--- config.mk ---
export PLATFORM = asap7
export DESIGN_NAME = ex_mem_pipe
export DESIGN_NICKNAME = d
export VERILOG_FILES = /design/src/rtl/pipe_pkg.sv /design/src/rtl/ccr_reg.sv /design/src/rtl/ex_mem_pipe.sv
export SDC_FILE = /design/constraint.sdc
export NUM_CORES = 1
export LEC_CHECK = 0
export ABC_AREA = 1
export BUFFER_PORTS_ARGS = -buffer_cell BUFx2_ASAP7_75t_R
export CAP_MARGIN = 20
export CORE_ASPECT_RATIO = 1.4
export CORE_MARGIN = 2
export CORE_UTILIZATION = 45
export CORNER = WC
export DETAILED_ROUTE_END_ITERATION = 7
export PLACE_DENSITY = 0.8
export SLEW_MARGIN = 20
export SYNTH_ARGS = -nofsm -noshare
export SYNTH_HDL_FRONTEND = slang
export SYNTH_SLANG_ARGS = --single-unit
--- constraint.sdc ---
# times in ps, capacitances in fF
create_clock -name clk -period 200 [get_ports clk]
set_input_delay 20 -clock clk [delete_from_list [all_inputs] [get_ports clk]]
set_output_delay 20 -clock clk [all_outputs]
set_load 1 [all_outputs]
--- src/rtl/pipe_pkg.sv ---
// Shared definitions for the EX/MEM pipeline: ALU control codes, the
// condition-code register layout, and the rule for which codes touch flags.
package pipe_pkg;

    localparam logic [3:0] NOP  = 4'd0;
    localparam logic [3:0] SETC = 4'd1;
    localparam logic [3:0] CLRC = 4'd2;
    localparam logic [3:0] NOTR = 4'd3;
    localparam logic [3:0] MOV  = 4'd4;
    localparam logic [3:0] ADD  = 4'd5;
    localparam logic [3:0] SUB  = 4'd6;
    localparam logic [3:0] ANDR = 4'd7;
    localparam logic [3:0] ORR  = 4'd8;
    localparam logic [3:0] INC  = 4'd9;
    localparam logic [3:0] DEC  = 4'd10;
    localparam logic [3:0] SHL  = 4'd11;
    localparam logic [3:0] SHR  = 4'd12;
    localparam logic [3:0] STD  = 4'd13;
    localparam logic [3:0] LDM  = 4'd14;

    typedef struct packed {
        logic carry;
        logic zero;
        logic neg;
    } ccr_t;

    // Codes 1..12 except MOV produce flags; NOP, MOV, STD, LDM and 15 do not.
    function automatic logic sets_flags(input logic [3:0] ctrl);
        return (ctrl >= SETC) && (ctrl <= SHR) && (ctrl != MOV);
    endfunction

endpackage

--- src/rtl/ccr_reg.sv ---
// Condition-code register. With EX_MEM_CCR_SAVE_EN defined it also holds a
// shadow copy that can be saved to / restored from (or swapped) each cycle.
module ccr_reg
    import pipe_pkg::*;
(
    input  logic clk,
    input  logic rst_n,
    input  logic update,
    input  ccr_t flags_in,
`ifdef EX_MEM_CCR_SAVE_EN
    input  logic save,
    input  logic restore,
`endif
    output ccr_t ccr
);

`ifdef EX_MEM_CCR_SAVE_EN
    ccr_t shadow;

    // Restore wins over an ALU update; save+restore together swaps the two copies.
    always_ff @(posedge clk or negedge rst_n) begin
        if (!rst_n) begin
            ccr    <= '0;
            shadow <= '0;
        end else begin
            if (restore)
                ccr <= shadow;
            else if (update)
                ccr <= flags_in;
            if (save)
                shadow <= ccr;
        end
    end
`else
    // Flags change only when a committed instruction produces them.
    always_ff @(posedge clk or negedge rst_n) begin
        if (!rst_n)
            ccr <= '0;
        else if (update)
            ccr <= flags_in;
    end
`endif

endmodule

--- src/rtl/ex_mem_pipe.sv ---
// Two-stage EX->MEM pipeline register with stall/flush and a condition-code
// register. Optional feature macro: EX_MEM_CCR_SAVE_EN (adds ccr_save /
// ccr_restore inputs and a shadow CCR).
module ex_mem_pipe
    import pipe_pkg::*;
#(
    parameter int N = 16
) (
    input  logic         clk,
    input  logic         rst_n,
    input  logic         stall,
    input  logic         flush,
    input  logic         in_valid,
    input  logic [3:0]   alu_ctrl,
    input  logic [N-1:0] alu_out,
    input  logic         carry_in,
    input  logic         zero_in,
    input  logic         neg_in,
    input  logic [2:0]   dst_reg,
    input  logic         wb_in,
    input  logic         mem_read_in,
    input  logic         mem_write_in,
`ifdef EX_MEM_CCR_SAVE_EN
    input  logic         ccr_save,
    input  logic         ccr_restore,
`endif
    output logic [N-1:0] result_prev1,
    output logic [2:0]   reg2_buf2,
    output logic         wb1,
    output logic         mem_write1,
    output logic         mem_read1,
    output logic [N-1:0] result_prev2,
    output logic [2:0]   reg2_buf3,
    output logic         wb2,
    output logic         mem_write2,
    output logic         mem_read_load_case,
    output logic         carry_flag,
    output logic         zero_flag,
    output logic         neg_flag
);

    logic commit;
    logic ccr_update;
    ccr_t flags_in;
    ccr_t ccr;

    assign commit     = in_valid && !stall && !flush;
    assign ccr_update = commit && sets_flags(alu_ctrl);
    assign flags_in   = '{carry: carry_in, zero: zero_in, neg: neg_in};

    // Flush bubbles stage 1 even under stall while stage 2 still drains it;
    // a plain stall freezes both stages.
    always_ff @(posedge clk or negedge rst_n) begin
        if (!rst_n) begin
            result_prev1       <= '0;
            reg2_buf2          <= '0;
            wb1                <= 1'b0;
            mem_write1         <= 1'b0;
            mem_read1          <= 1'b0;
            result_prev2       <= '0;
            reg2_buf3          <= '0;
            wb2                <= 1'b0;
            mem_write2         <= 1'b0;
            mem_read_load_case <= 1'b0;
        end else if (flush || !stall) begin
            result_prev2       <= result_prev1;
            reg2_buf3          <= reg2_buf2;
            wb2                <= wb1;
            mem_write2         <= mem_write1;
            mem_read_load_case <= mem_read1;
            if (flush) begin
                result_prev1 <= '0;
                reg2_buf2    <= '0;
                wb1          <= 1'b0;
                mem_write1   <= 1'b0;
                mem_read1    <= 1'b0;
            end else begin
                result_prev1 <= alu_out;
                reg2_buf2    <= dst_reg;
                wb1          <= wb_in && in_valid;
                mem_write1   <= mem_write_in && in_valid;
                mem_read1    <= mem_read_in && in_valid;
            end
        end
    end

    ccr_reg u_ccr (
        .clk      (clk),
        .rst_n    (rst_n),
        .update   (ccr_update),
        .flags_in (flags_in),
`ifdef EX_MEM_CCR_SAVE_EN
        .save     (ccr_save),
        .restore  (ccr_restore),
`endif
        .ccr      (ccr)
    );

    assign carry_flag = ccr.carry;
    assign zero_flag  = ccr.zero;
    assign neg_flag   = ccr.neg;

endmodule

==> impl_results.md, run 1 <==
* Status: complete, but fails checks
* Failing checks: negative setup slack
* Synth-to-Final Area Change at 68.1%
* Drt total wl at 849 um
* DRC at 0
* FILL cells at 300
* H-tree depth at 2
* Critical Path Max Stage Delay at 110 ps
* Clk sinks at 47
* Total track usage at 0.0655
* Worst-Skew Late Latency at 82 ps
* Final Hold Fails at 0
* Nets at 491
* Largest delay contributor family on the critical path: flip-flops
* Fin crit share at 1.39
* RSZ-0062 raised after global routing: yes
* Antenna Violating Nets Remaining at 0
* Worst-Margin Slew at 118 ps
* WP data arrival at 258 ps
* R2r setup slk at -46 ps
* Startpoint class of the critical path: register
* Worst Hold Class: input port to asynchronous set/reset pin
* Cell Pwr Density at 8190 nW/um2
* Die area at 152 um2
* CP max stage cell: DFFASRHQNx1
* Critical Path RT at 180 ps
* Synthesized instance count at 197
* Crit. End Element: output pin
* Number of global-route vias before repair at 2637
* Skew final at 8.32 ps
* Die Wd at 11.0 um
* Proportion of layout cells with a drive suffix above 1 at 0.586
* Iteration-0 DRC Markers at 37
* Ant. Diodes at 0
* Pre-Repair DR Iteration Count at 2
* DP Wirelength at 556 um
* Initial Utilization at 0.472
* Post-synth cell types at 18
* Final Max Tran Viols at 0
* Synth Warn # at 1
* Peak VDD IR at 0.00273 V
* Placer congestion estimate at 0.515
* CTS Root Cell: BUFx2
* Cell taking the most area after synthesis: DFFASRHQNx1
* Routed vias at 2803
* Crit-path cells: INVx1, BUFx3
* CTS Buf Count at 5
* Synth Cell Area at 31.1 um2
* CP max FO at 2
* CTS tree: built
* CTS Buffer Depth at 2
* P_leak at 648 nW
* Fin util at 0.794
* Io pins at 81
* Post-synth top area share at 0.573
* Worst rel slew slack at 0.630
* Regs by FF count: result_prev1 x16, result_prev2 x16
* Die Span Y at 13.8 um
* Crit path buf inv count at 2
* Port Buf Inserts at 80
* WS Path Type: register to output pin
* WHS at 0.0197 ps
* Largest net degree at the start of global routing at 48
* Final setup viols at 89
* Setup slack after layout at -77.8 ps
* Clk pin slew, worst setup/hold paths at 60 ps
* Core region area at 65.8 um2
* Fin area at 52.2 um2
* DP Area at 40.6 um2
* Vias per Instance at 5.32
* First-pass GRT wire length at 1290 um
* Overall power at 0.000428 W
* Post-synthesis register bit count at 47
* FMAX at 3600 MHz
* Syn_area_per_cell at 0.158 um2
* Register area share after synthesis at 0.573
* Routed wire per std cell at 1.61 um
* Synth area leaders: DFFASRHQNx1 57%, AO22x2 8.9%, NOR2x1 7.0%
* # rows at 35
* Grt ovf at 0
* Max-Cap Viols at 0
* Fin crit period at 278 ps
[synthesized netlist by cell type]
master and count:
BUFx3 3, DFFASRHQNx1 47, BUFx12f 1, TIEHIx1 1, NAND2x1 11, NOR2x2 1, AO21x1 1, INVx2 1
AOI21x1 1, AO32x1 3, AO21x2 21, NOR3x1 1, BUFx2 1, OAI21x1 4, AO22x2 19, NOR2x1 25
BUFx6f 7, INVx1 49
[power by group]
group / total [W] / switching (W) / leakage, nW / internal [W]
clock network: 0.000115 / 0.0000651 / 12.3 / 0.0000498
logic: 0.000144 / 0.0000603 / 540 / 0.0000835
registers: 0.000168 / 0.00000614 / 95.1 / 0.000162
total: 0.000428 / 0.000132 / 648 / 0.000296
[cells in the final DEF (no fill, tap or decap)]
cell type	netlist	routed
BUFx3	3	104
BUFx10	0	1
BUFx6f	7	7
BUFx2	1	113
NOR2x1	25	25
DFFASRHQNx1	47	47
AO21x1	1	1
AO32x1	3	3
AO21x2	21	21
INVx1	49	49
INVx2	1	1
OAI21x1	4	4
NOR2x2	1	1
NAND2x1	11	11
AOI21x1	1	1
BUFx8	0	1
TIEHIx1	1	47
NOR3x1	1	1
AO22x2	19	19
[layout make-up]
type | count | area [um2] | share of cell area
well taps | 70 | 2.04 | 0.0391
multi-input cells | 87 | 9.39 | 0.180
inverters | 50 | 2.20 | 0.0421
clock buffers | 7 | 0.744 | 0.0142
repair buffers | 219 | 18.0 | 0.344
tie cells | 47 | 2.06 | 0.0394
flip-flops and latches | 47 | 17.8 | 0.341
[routing by layer]
metal | vias up | wire length [um] | GRT usage
M2 | 1509 | 255 | 0.107
M1 | 1074 | - | -
M6 | 0 | 0 | 0
M5 | 0 | 51 | 0.0266
M3 | 164 | 469 | 0.156
M4 | 56 | 72 | 0.0267
M7 | - | 0 | 0
[tightest hold or removal path, cell delays in order]
cell,delay [ps]
BUFx2,19
BUFx2,23
BUFx2,24
BUFx6f,52
[kinds of logic after synthesis]
| logic type | after synthesis | share of synthesized area |
|---|---|---|
| buffers and inverters | 62 | 0.123 |
| flip-flops | 47 | 0.573 |
| other | 1 | 0.00141 |
| AND/OR/NAND/NOR | 38 | 0.111 |
| AO/OA/AOI/OAI | 49 | 0.191 |
[final timing paths]
check	from	endpoint	depth (start not counted)
worst max-delay path	reg2_buf2[0]	reg2_buf2[0]	2
max in group asynchronous	rst_n	result_prev1[10]	4
worst min-delay path	rst_n	reg2_buf2[1]	4
min in group clk	alu_ctrl[3]	u_ccr.ccr[0]	6
worst max register to register	reg2_buf2[0]	reg2_buf2[0]	4
worst min register to register	mem_read_load_case	mem_read_load_case	2
[stage by stage]
| stage | cells | setup WS (ps) | TNS, ps |
|---|---|---|---|
| after floorplan | 243 | -12.3 | -36.9 |
| after global placement | 394 | -15.6 | -590 |
| after detailed placement | 394 | -22.7 | -800 |
| after CTS | 512 | -75.6 | -3165 |
| after global routing | 527 | -90.8 | -4226 |
| final | 527 | -77.8 | -3435 |
[repair_timing]
item / CTS / global route
gates resized for setup: 70 / 49
hold buffers: 56 / 0
pin swaps: 17 / 1
endpoints found under the hold margin: 72 / 0
setup buffers: 55 / 42
setup endpoints to repair: 47 / 90
Note: power is estimated with default switching activity, not from simulation.
==> inputs of run 2 (changes only) <==
--- a/config.mk
+++ b/config.mk
@@ -16,3 +16,3 @@
 export PLACE_DENSITY = 0.8
-export SLEW_MARGIN = 20
+export SLEW_MARGIN = 10
 export SYNTH_ARGS = -nofsm -noshare
==> constraint.sdc (replaced) <==
# times in ps, capacitances in fF
create_clock -name clk -period 200 [get_ports clk]
set_input_delay 30 -clock clk [delete_from_list [all_inputs] [get_ports clk]]
set_output_delay 30 -clock clk [all_outputs]
set_load 1 [all_outputs]
==> impl_results.md, run 2 (synthesis gave the netlist of run 1 again) <==
* Synth-to-Final Area Change at 69.5%
* Final Hold Fails at 0 (unchanged)
* Critical Path Max Stage Delay at 116 ps (+6 ps)
* Switching pwr at 0.000136 W (+3.6%)
* Multi-input logic area at 9.39 um2 (unchanged)
* Flop pwr share at 0.385 (-0.009)
* CTS Buffer Depth at 2 (unchanged)
* Fin util at 0.800 (+0.00620)
* WP data arrival at 267 ps (+9 ps)
* Antenna Violating Nets Remaining at 0 (unchanged)
* Nets at 491 (unchanged)
* Worst Hold Class: input port to register
* Crit-path cells: INVx1, BUFx3
* CP max stage cell: DFFASRHQNx1
* Logic pwr share at 0.340 (+0.003)
* CTS tree: built
* Routed vias at 2768 (-1.2%)
* Number of global-route vias before repair at 2682 (+1.7%)
* FILL cells at 288 (-4.0%)
* Grt ovf at 0 (unchanged)
* Failing checks: negative setup slack
* RSZ-0062 raised after global routing: yes
* Core region area at 65.8 um2 (unchanged)
* H-tree depth at 2 (unchanged)
* Worst-Skew Late Latency at 86 ps (+3 ps)
* Total track usage at 0.0650 (-0.000440)
* Setup slack after layout at -96.9 ps (-19.1 ps)
* Status: complete, but fails checks
* P_leak at 664 nW (+2.6%)
* Worst rel slew slack at 0.586 (-0.0446)
* Clk sinks at 47 (unchanged)
* First-pass GRT wire length at 1280 um (-0.85%)
* Largest net degree at the start of global routing at 48 (unchanged)
* Ant. Diodes at 0 (unchanged)
* Worst-Margin Slew at 133 ps (+14.3 ps)
* Critical Path RT at 170 ps (-10 ps)
* Sequential cell area at 17.8 um2 (unchanged)
* Clk pin slew, worst setup/hold paths at 67 ps (+7 ps)
* TNS Setup at -4157 ps (-722 ps)
* Iteration-0 DRC Markers at 42 (+14%)
* Startpoint class of the critical path: register
* Die area at 152 um2 (unchanged)
* Cell Pwr Density at 8320 nW/um2 (+1.6%)
* Vias per Instance at 5.24 (-1.4%)
* Die Span Y at 13.8 um (unchanged)
* Clock power frac at 0.274 (+0.005)
* Final Max Tran Viols at 0 (unchanged)
* Internal at 0.000301 W (+1.9%)
* Final setup viols at 90 (+1.1%)
* CP max FO at 2 (unchanged)
* Pre-Repair DR Iteration Count at 4 (+2)
* Die Wd at 11.0 um (unchanged)
* Fin crit share at 1.48 (+0.0957)
* Initial Utilization at 0.472 (unchanged)
* Io pins at 81 (unchanged)
* Commonest non-fill, non-tap cells in the layout: 107 x BUFx2, 106 x BUFx3, 48 x INVx1
* Port Buf Inserts at 80 (unchanged)
* DRC at 0 (unchanged)
* Crit. End Element: output pin
* Commonest non-fill, non-tap cell in the layout: BUFx2
* CTS Buf Count at 5 (unchanged)
* Routed wire per std cell at 1.65 um (+2.4%)
* Skew final at 9.45 ps (+1.14 ps)
* WS Path Type: register to output pin
* Fin crit period at 297 ps (+19.1 ps)
* Regs by FF count: result_prev1 x16, result_prev2 x16
* DP Wirelength at 547 um (-1.5%)
* Max-Cap Viols at 0 (unchanged)
* # rows at 35 (unchanged)
* Peak VDD IR at 0.00337 V (+23%)
* Sw Share at 0.311 (+0.00368)
* Placer congestion estimate at 0.515 (about the same)
* Drt total wl at 871 um (+2.6%)
* CTS Root Cell: BUFx2
* Proportion of layout cells with a drive suffix above 1 at 0.590 (+0.00309)
* FMAX at 3370 MHz (-6.4%)
==> run 2: changes by cell type in the layout (fill, tap and decap cells not counted), sizes merged <==
cell | previous run | this run
INV | 50 | 51
==> run 2: routing by layer <==
layer  share of wire  wire [um]  global-route usage
M7                 0          0                   0
M6                 0          0                   0
M5             0.082         71              0.0358
M4             0.085         74              0.0256
M3              0.55        478               0.153
M2              0.28        246              0.0996
==> run 2: area by class of cell <==
cell class	instances	share of cell area
multi-input cells	87	0.178
well taps	70	0.0388
flip-flops and latches	47	0.338
repair buffers	219	0.348
tie cells	47	0.0390
clock buffers	7	0.0141
inverters	50	0.0421
clock inverters	1	0.00138
==> run 2: worst max-delay path, delay by kind of cell (launching register included) <==
family	cells	cell delay (ps)
flip-flops	1	116
buffers and inverters	2	64
==> run 2: what timing repair did <==
item | in CTS | in global routing
setup buffers | 56 | 42
gates resized for setup | 68 | 57
pin swaps | 16 | 2
setup endpoints to repair | 47 | 91
hold buffers | 52 | 0
hold endpoints to repair | 72 | 0
==> run 2: path summary, 6_finish.rpt <==
| check | startpoint | to | slack [ps] | depth (start not counted) |
|---|---|---|---|---|
| worst min-delay path | in_valid | mem_read1 | 5 | 3 |
| worst min register to register | mem_read_load_case | mem_read_load_case | 103 | 2 |
| worst max register to register | result_prev1[2] | result_prev1[2] | -37 | 4 |
| worst max-delay path | result_prev1[8] | result_prev1[8] | -97 | 2 |
| min in group asynchronous | rst_n | mem_write1 | 8 | 4 |
| max in group asynchronous | rst_n | result_prev1[0] | 137 | 4 |
==> run 2: power by group through the flow <==
stage	logic, W	registers, W	clock network, W
3_5_place_dp	0.0000896	0.000174	0
3_3_place_gp	0.0000888	0.000174	0
2_1_floorplan	0.0000546	0.000173	0
5_1_grt	0.000157	0.000170	0.000126
6_report	0.000149	0.000169	0.000120
4_1_cts	0.000131	0.000169	0.000121
==> run 2: stage by stage <==
step | instances | setup slack [ps] | hold slack (ps) | power, W | instance area [um2]
after floorplan | 243 | -12.3 | 1.75 | 0.000227 | 33.1
after global placement | 394 | -25.8 | 64.8 | 0.000262 | 40.6
after detailed placement | 394 | -33.4 | 64.8 | 0.000263 | 40.6
after CTS | 510 | -87.9 | 3.70 | 0.000420 | 50.3
after global routing | 528 | -109 | 0.872 | 0.000453 | 52.6
final | 528 | -96.9 | 5.48 | 0.000438 | 52.6
==> inputs of run 3 (changes only) <==
- ABC_CLOCK_PERIOD_IN_PS: not set -> 332
- PLACE_DENSITY: 0.8 -> 0.77
- clock period: 200 -> 332 ps (I/O delays scaled with it)
==> impl_results.md, run 3 (synthesis gave the netlist of run 1 again) <==
* M4 routed WL at 71 um (-4.1%)
* Worst Hold Class: input port to register
* Worst rel slew slack at 0.579 (-0.00637)
* Die area at 152 um2 (unchanged)
* Clock power frac at 0.280 (+0.006)
* Sw Share at 0.352 (+0.0410)
* Fin util at 0.661 (-0.139)
* M3 wire length at 344 um (-28%)
* Setup slack after layout at 14.6 ps (+111 ps)
* Drt total wl at 685 um (-21%)
* RSZ-0062 raised after global routing: no
* Skew final at 12.5 ps (+3.04 ps)
* Synth-to-Final Area Change at 40.0%
* M2 Wirelength at 226 um (-8.1%)
* Routed vias at 2255 (-19%)
* Worst-Skew Late Latency at 87 ps (+2 ps)
* CP max stage cell: DFFASRHQNx1
* Proportion of layout cells with a drive suffix above 1 at 0.481 (-0.109)
* Post-place setup slack at 36.9 ps (+70.3 ps)
* Regs by FF count: result_prev1 x16, result_prev2 x16
* Core region area at 65.8 um2 (unchanged)
* CTS Buf Count at 5 (unchanged)
* DRC at 0 (unchanged)
* Setup Fix Bufs, Post-CTS at 0 (-100%)
* Peak VDD IR at 0.00208 V (-38%)
* Final Max Tran Viols at 0 (unchanged)
* Nets at 397 (-19%)
* CTS tree: built
* FMAX at 3150 MHz
* Placer congestion estimate at 0.530 (+2.9%)
* Clk sinks at 47 (unchanged)
* Vias per Instance at 5.20 (-0.89%)
* Crit. End Element: output pin
* First-pass GRT wire length at 1090 um (-15%)
* CTS Buffer Depth at 2 (unchanged)
* Critical Path RT at 282 ps (+112 ps)
* Initial Utilization at 0.472 (unchanged)
* WS Path Type: register to output pin
* Die Wd at 11.0 um (unchanged)
* Logic pwr share at 0.262 (-0.078)
* TNS Setup at 0 ps (+4157 ps)
* Final setup viols at 0 (-100%)
* Grt ovf at 0 (unchanged)
* Pre-Repair DR Iteration Count at 4 (unchanged)
* # rows at 35 (unchanged)
* Iteration-0 DRC Markers at 37 (-12%)
* Commonest non-fill, non-tap cells in the layout: 126 x BUFx2, 49 x INVx1, 47 x DFFASRHQNx1, 47 x TIEHIx1, 25 x NOR2x1
* Port Buf Inserts at 80 (unchanged)
* CP max FO at 2 (unchanged)
* Startpoint class of the critical path: register
* Antenna Violating Nets Remaining at 0 (unchanged)
* Cts repair resizes at 0 (-100%)
* Worst-Margin Slew at 135 ps (+2.04 ps)
* Die Span Y at 13.8 um (unchanged)
* Max-Cap Viols at 0 (unchanged)
* P_leak at 431 nW (-35%)
* Fin crit share at 0.956
* Fin crit period at 317 ps
* WP data arrival at 268 ps (about the same)
* Number of global-route vias before repair at 2221 (-17%)
* Final Hold Fails at 0 (unchanged)
* CTS Root Cell: BUFx2
* Crit-path cells: INVx1, BUFx2
* Flop pwr share at 0.458 (+0.073)
* H-tree depth at 2 (unchanged)
* WHS at 5.44 ps (-0.0379 ps)
* Commonest non-fill, non-tap cell in the layout: BUFx2
* Ant. Diodes at 0 (unchanged)
* Switching pwr at 0.0000782 W (-43%)
* Io pins at 81 (unchanged)
* Internal at 0.000143 W (-52%)
* Total track usage at 0.0546 (-0.0104)
* Clk pin slew, worst setup/hold paths at 77 ps (+10 ps)
* Largest net degree at the start of global routing at 28 (-42%)
* Routed wire per std cell at 1.58 um (-4.3%)
* DP Wirelength at 543 um (-0.84%)
* Placed cell count at 388 (-1.5%)
* Status: complete, no violations
* Critical Path Max Stage Delay at 118 ps (+2 ps)
* Cell Pwr Density at 5100 nW/um2 (-39%)
* Final cell count without fillers at 434 (-18%)
run 3: path summary, 6_finish.rpt:
| check | endpoint | from | slack [ps] | cells after the start |
|---|---|---|---|---|
| setup / recovery | result_prev1[3] | result_prev1[3] | 15 | 2 |
| hold / removal | result_prev1[13] | alu_out[13] | 5 | 3 |
| setup reg to reg | mem_read1 | mem_read1 | 107 | 3 |
| hold reg to reg | u_ccr.ccr[2] | u_ccr.ccr[2] | 93 | 3 |
| max in group asynchronous | result_prev1[15] | rst_n | 237 | 4 |
| min in group asynchronous | result_prev1[13] | rst_n | 19 | 4 |
run 3: power by group through the flow:
stage	sequential (W)	clock, W	combinational (W)
global placement	0.000104	0	0.0000524
global route	0.000102	0.0000668	0.0000624
floorplan	0.000104	0	0.0000329
CTS	0.000102	0.0000633	0.0000580
finish	0.000102	0.0000621	0.0000582
detailed placement	0.000105	0	0.0000530
run 3: metal layers:
metal  GRT usage  vias up  part of all wire
M2        0.0990     1183              0.33
M4        0.0274       46              0.10
M5        0.0242        0             0.061
M7             0        -                 0
M3         0.116      139              0.50
M6             0        0                 0
M1             -      887                 -
run 3: layout make-up:
type                       count  area [um2]
inverter                      50        2.20
tap                           70        2.04
sequential                    47        17.8
timing repair buffer         125        9.35
fill                         385        22.3
tie                           47        2.06
clock buffer                   5       0.365
clock inverter                 3       0.292
multi-input combinational     87        9.39
run 3: critical path, delay by kind of cell, from the launching register on:
family | cells | cell delay, ps
buf+inv | 2 | 62
flops | 1 | 118
run 3: through the flow:
| step | instance area [um2] | total power [W] |
|---|---|---|
| 3_5_place_dp | 40.1 | 0.000158 |
| 5_1_grt | 43.5 | 0.000231 |
| 4_1_cts | 43.0 | 0.000223 |
| 3_3_place_gp | 40.1 | 0.000157 |
| 6_report | 43.5 | 0.000222 |
| 2_1_floorplan | 33.1 | 0.000137 |
run 3: repair_timing:
action | 4_1_cts | 5_1_grt
hold buffers | 31 | 7
setup endpoints to repair | 0 | 0
hold endpoints to repair | 45 | 7
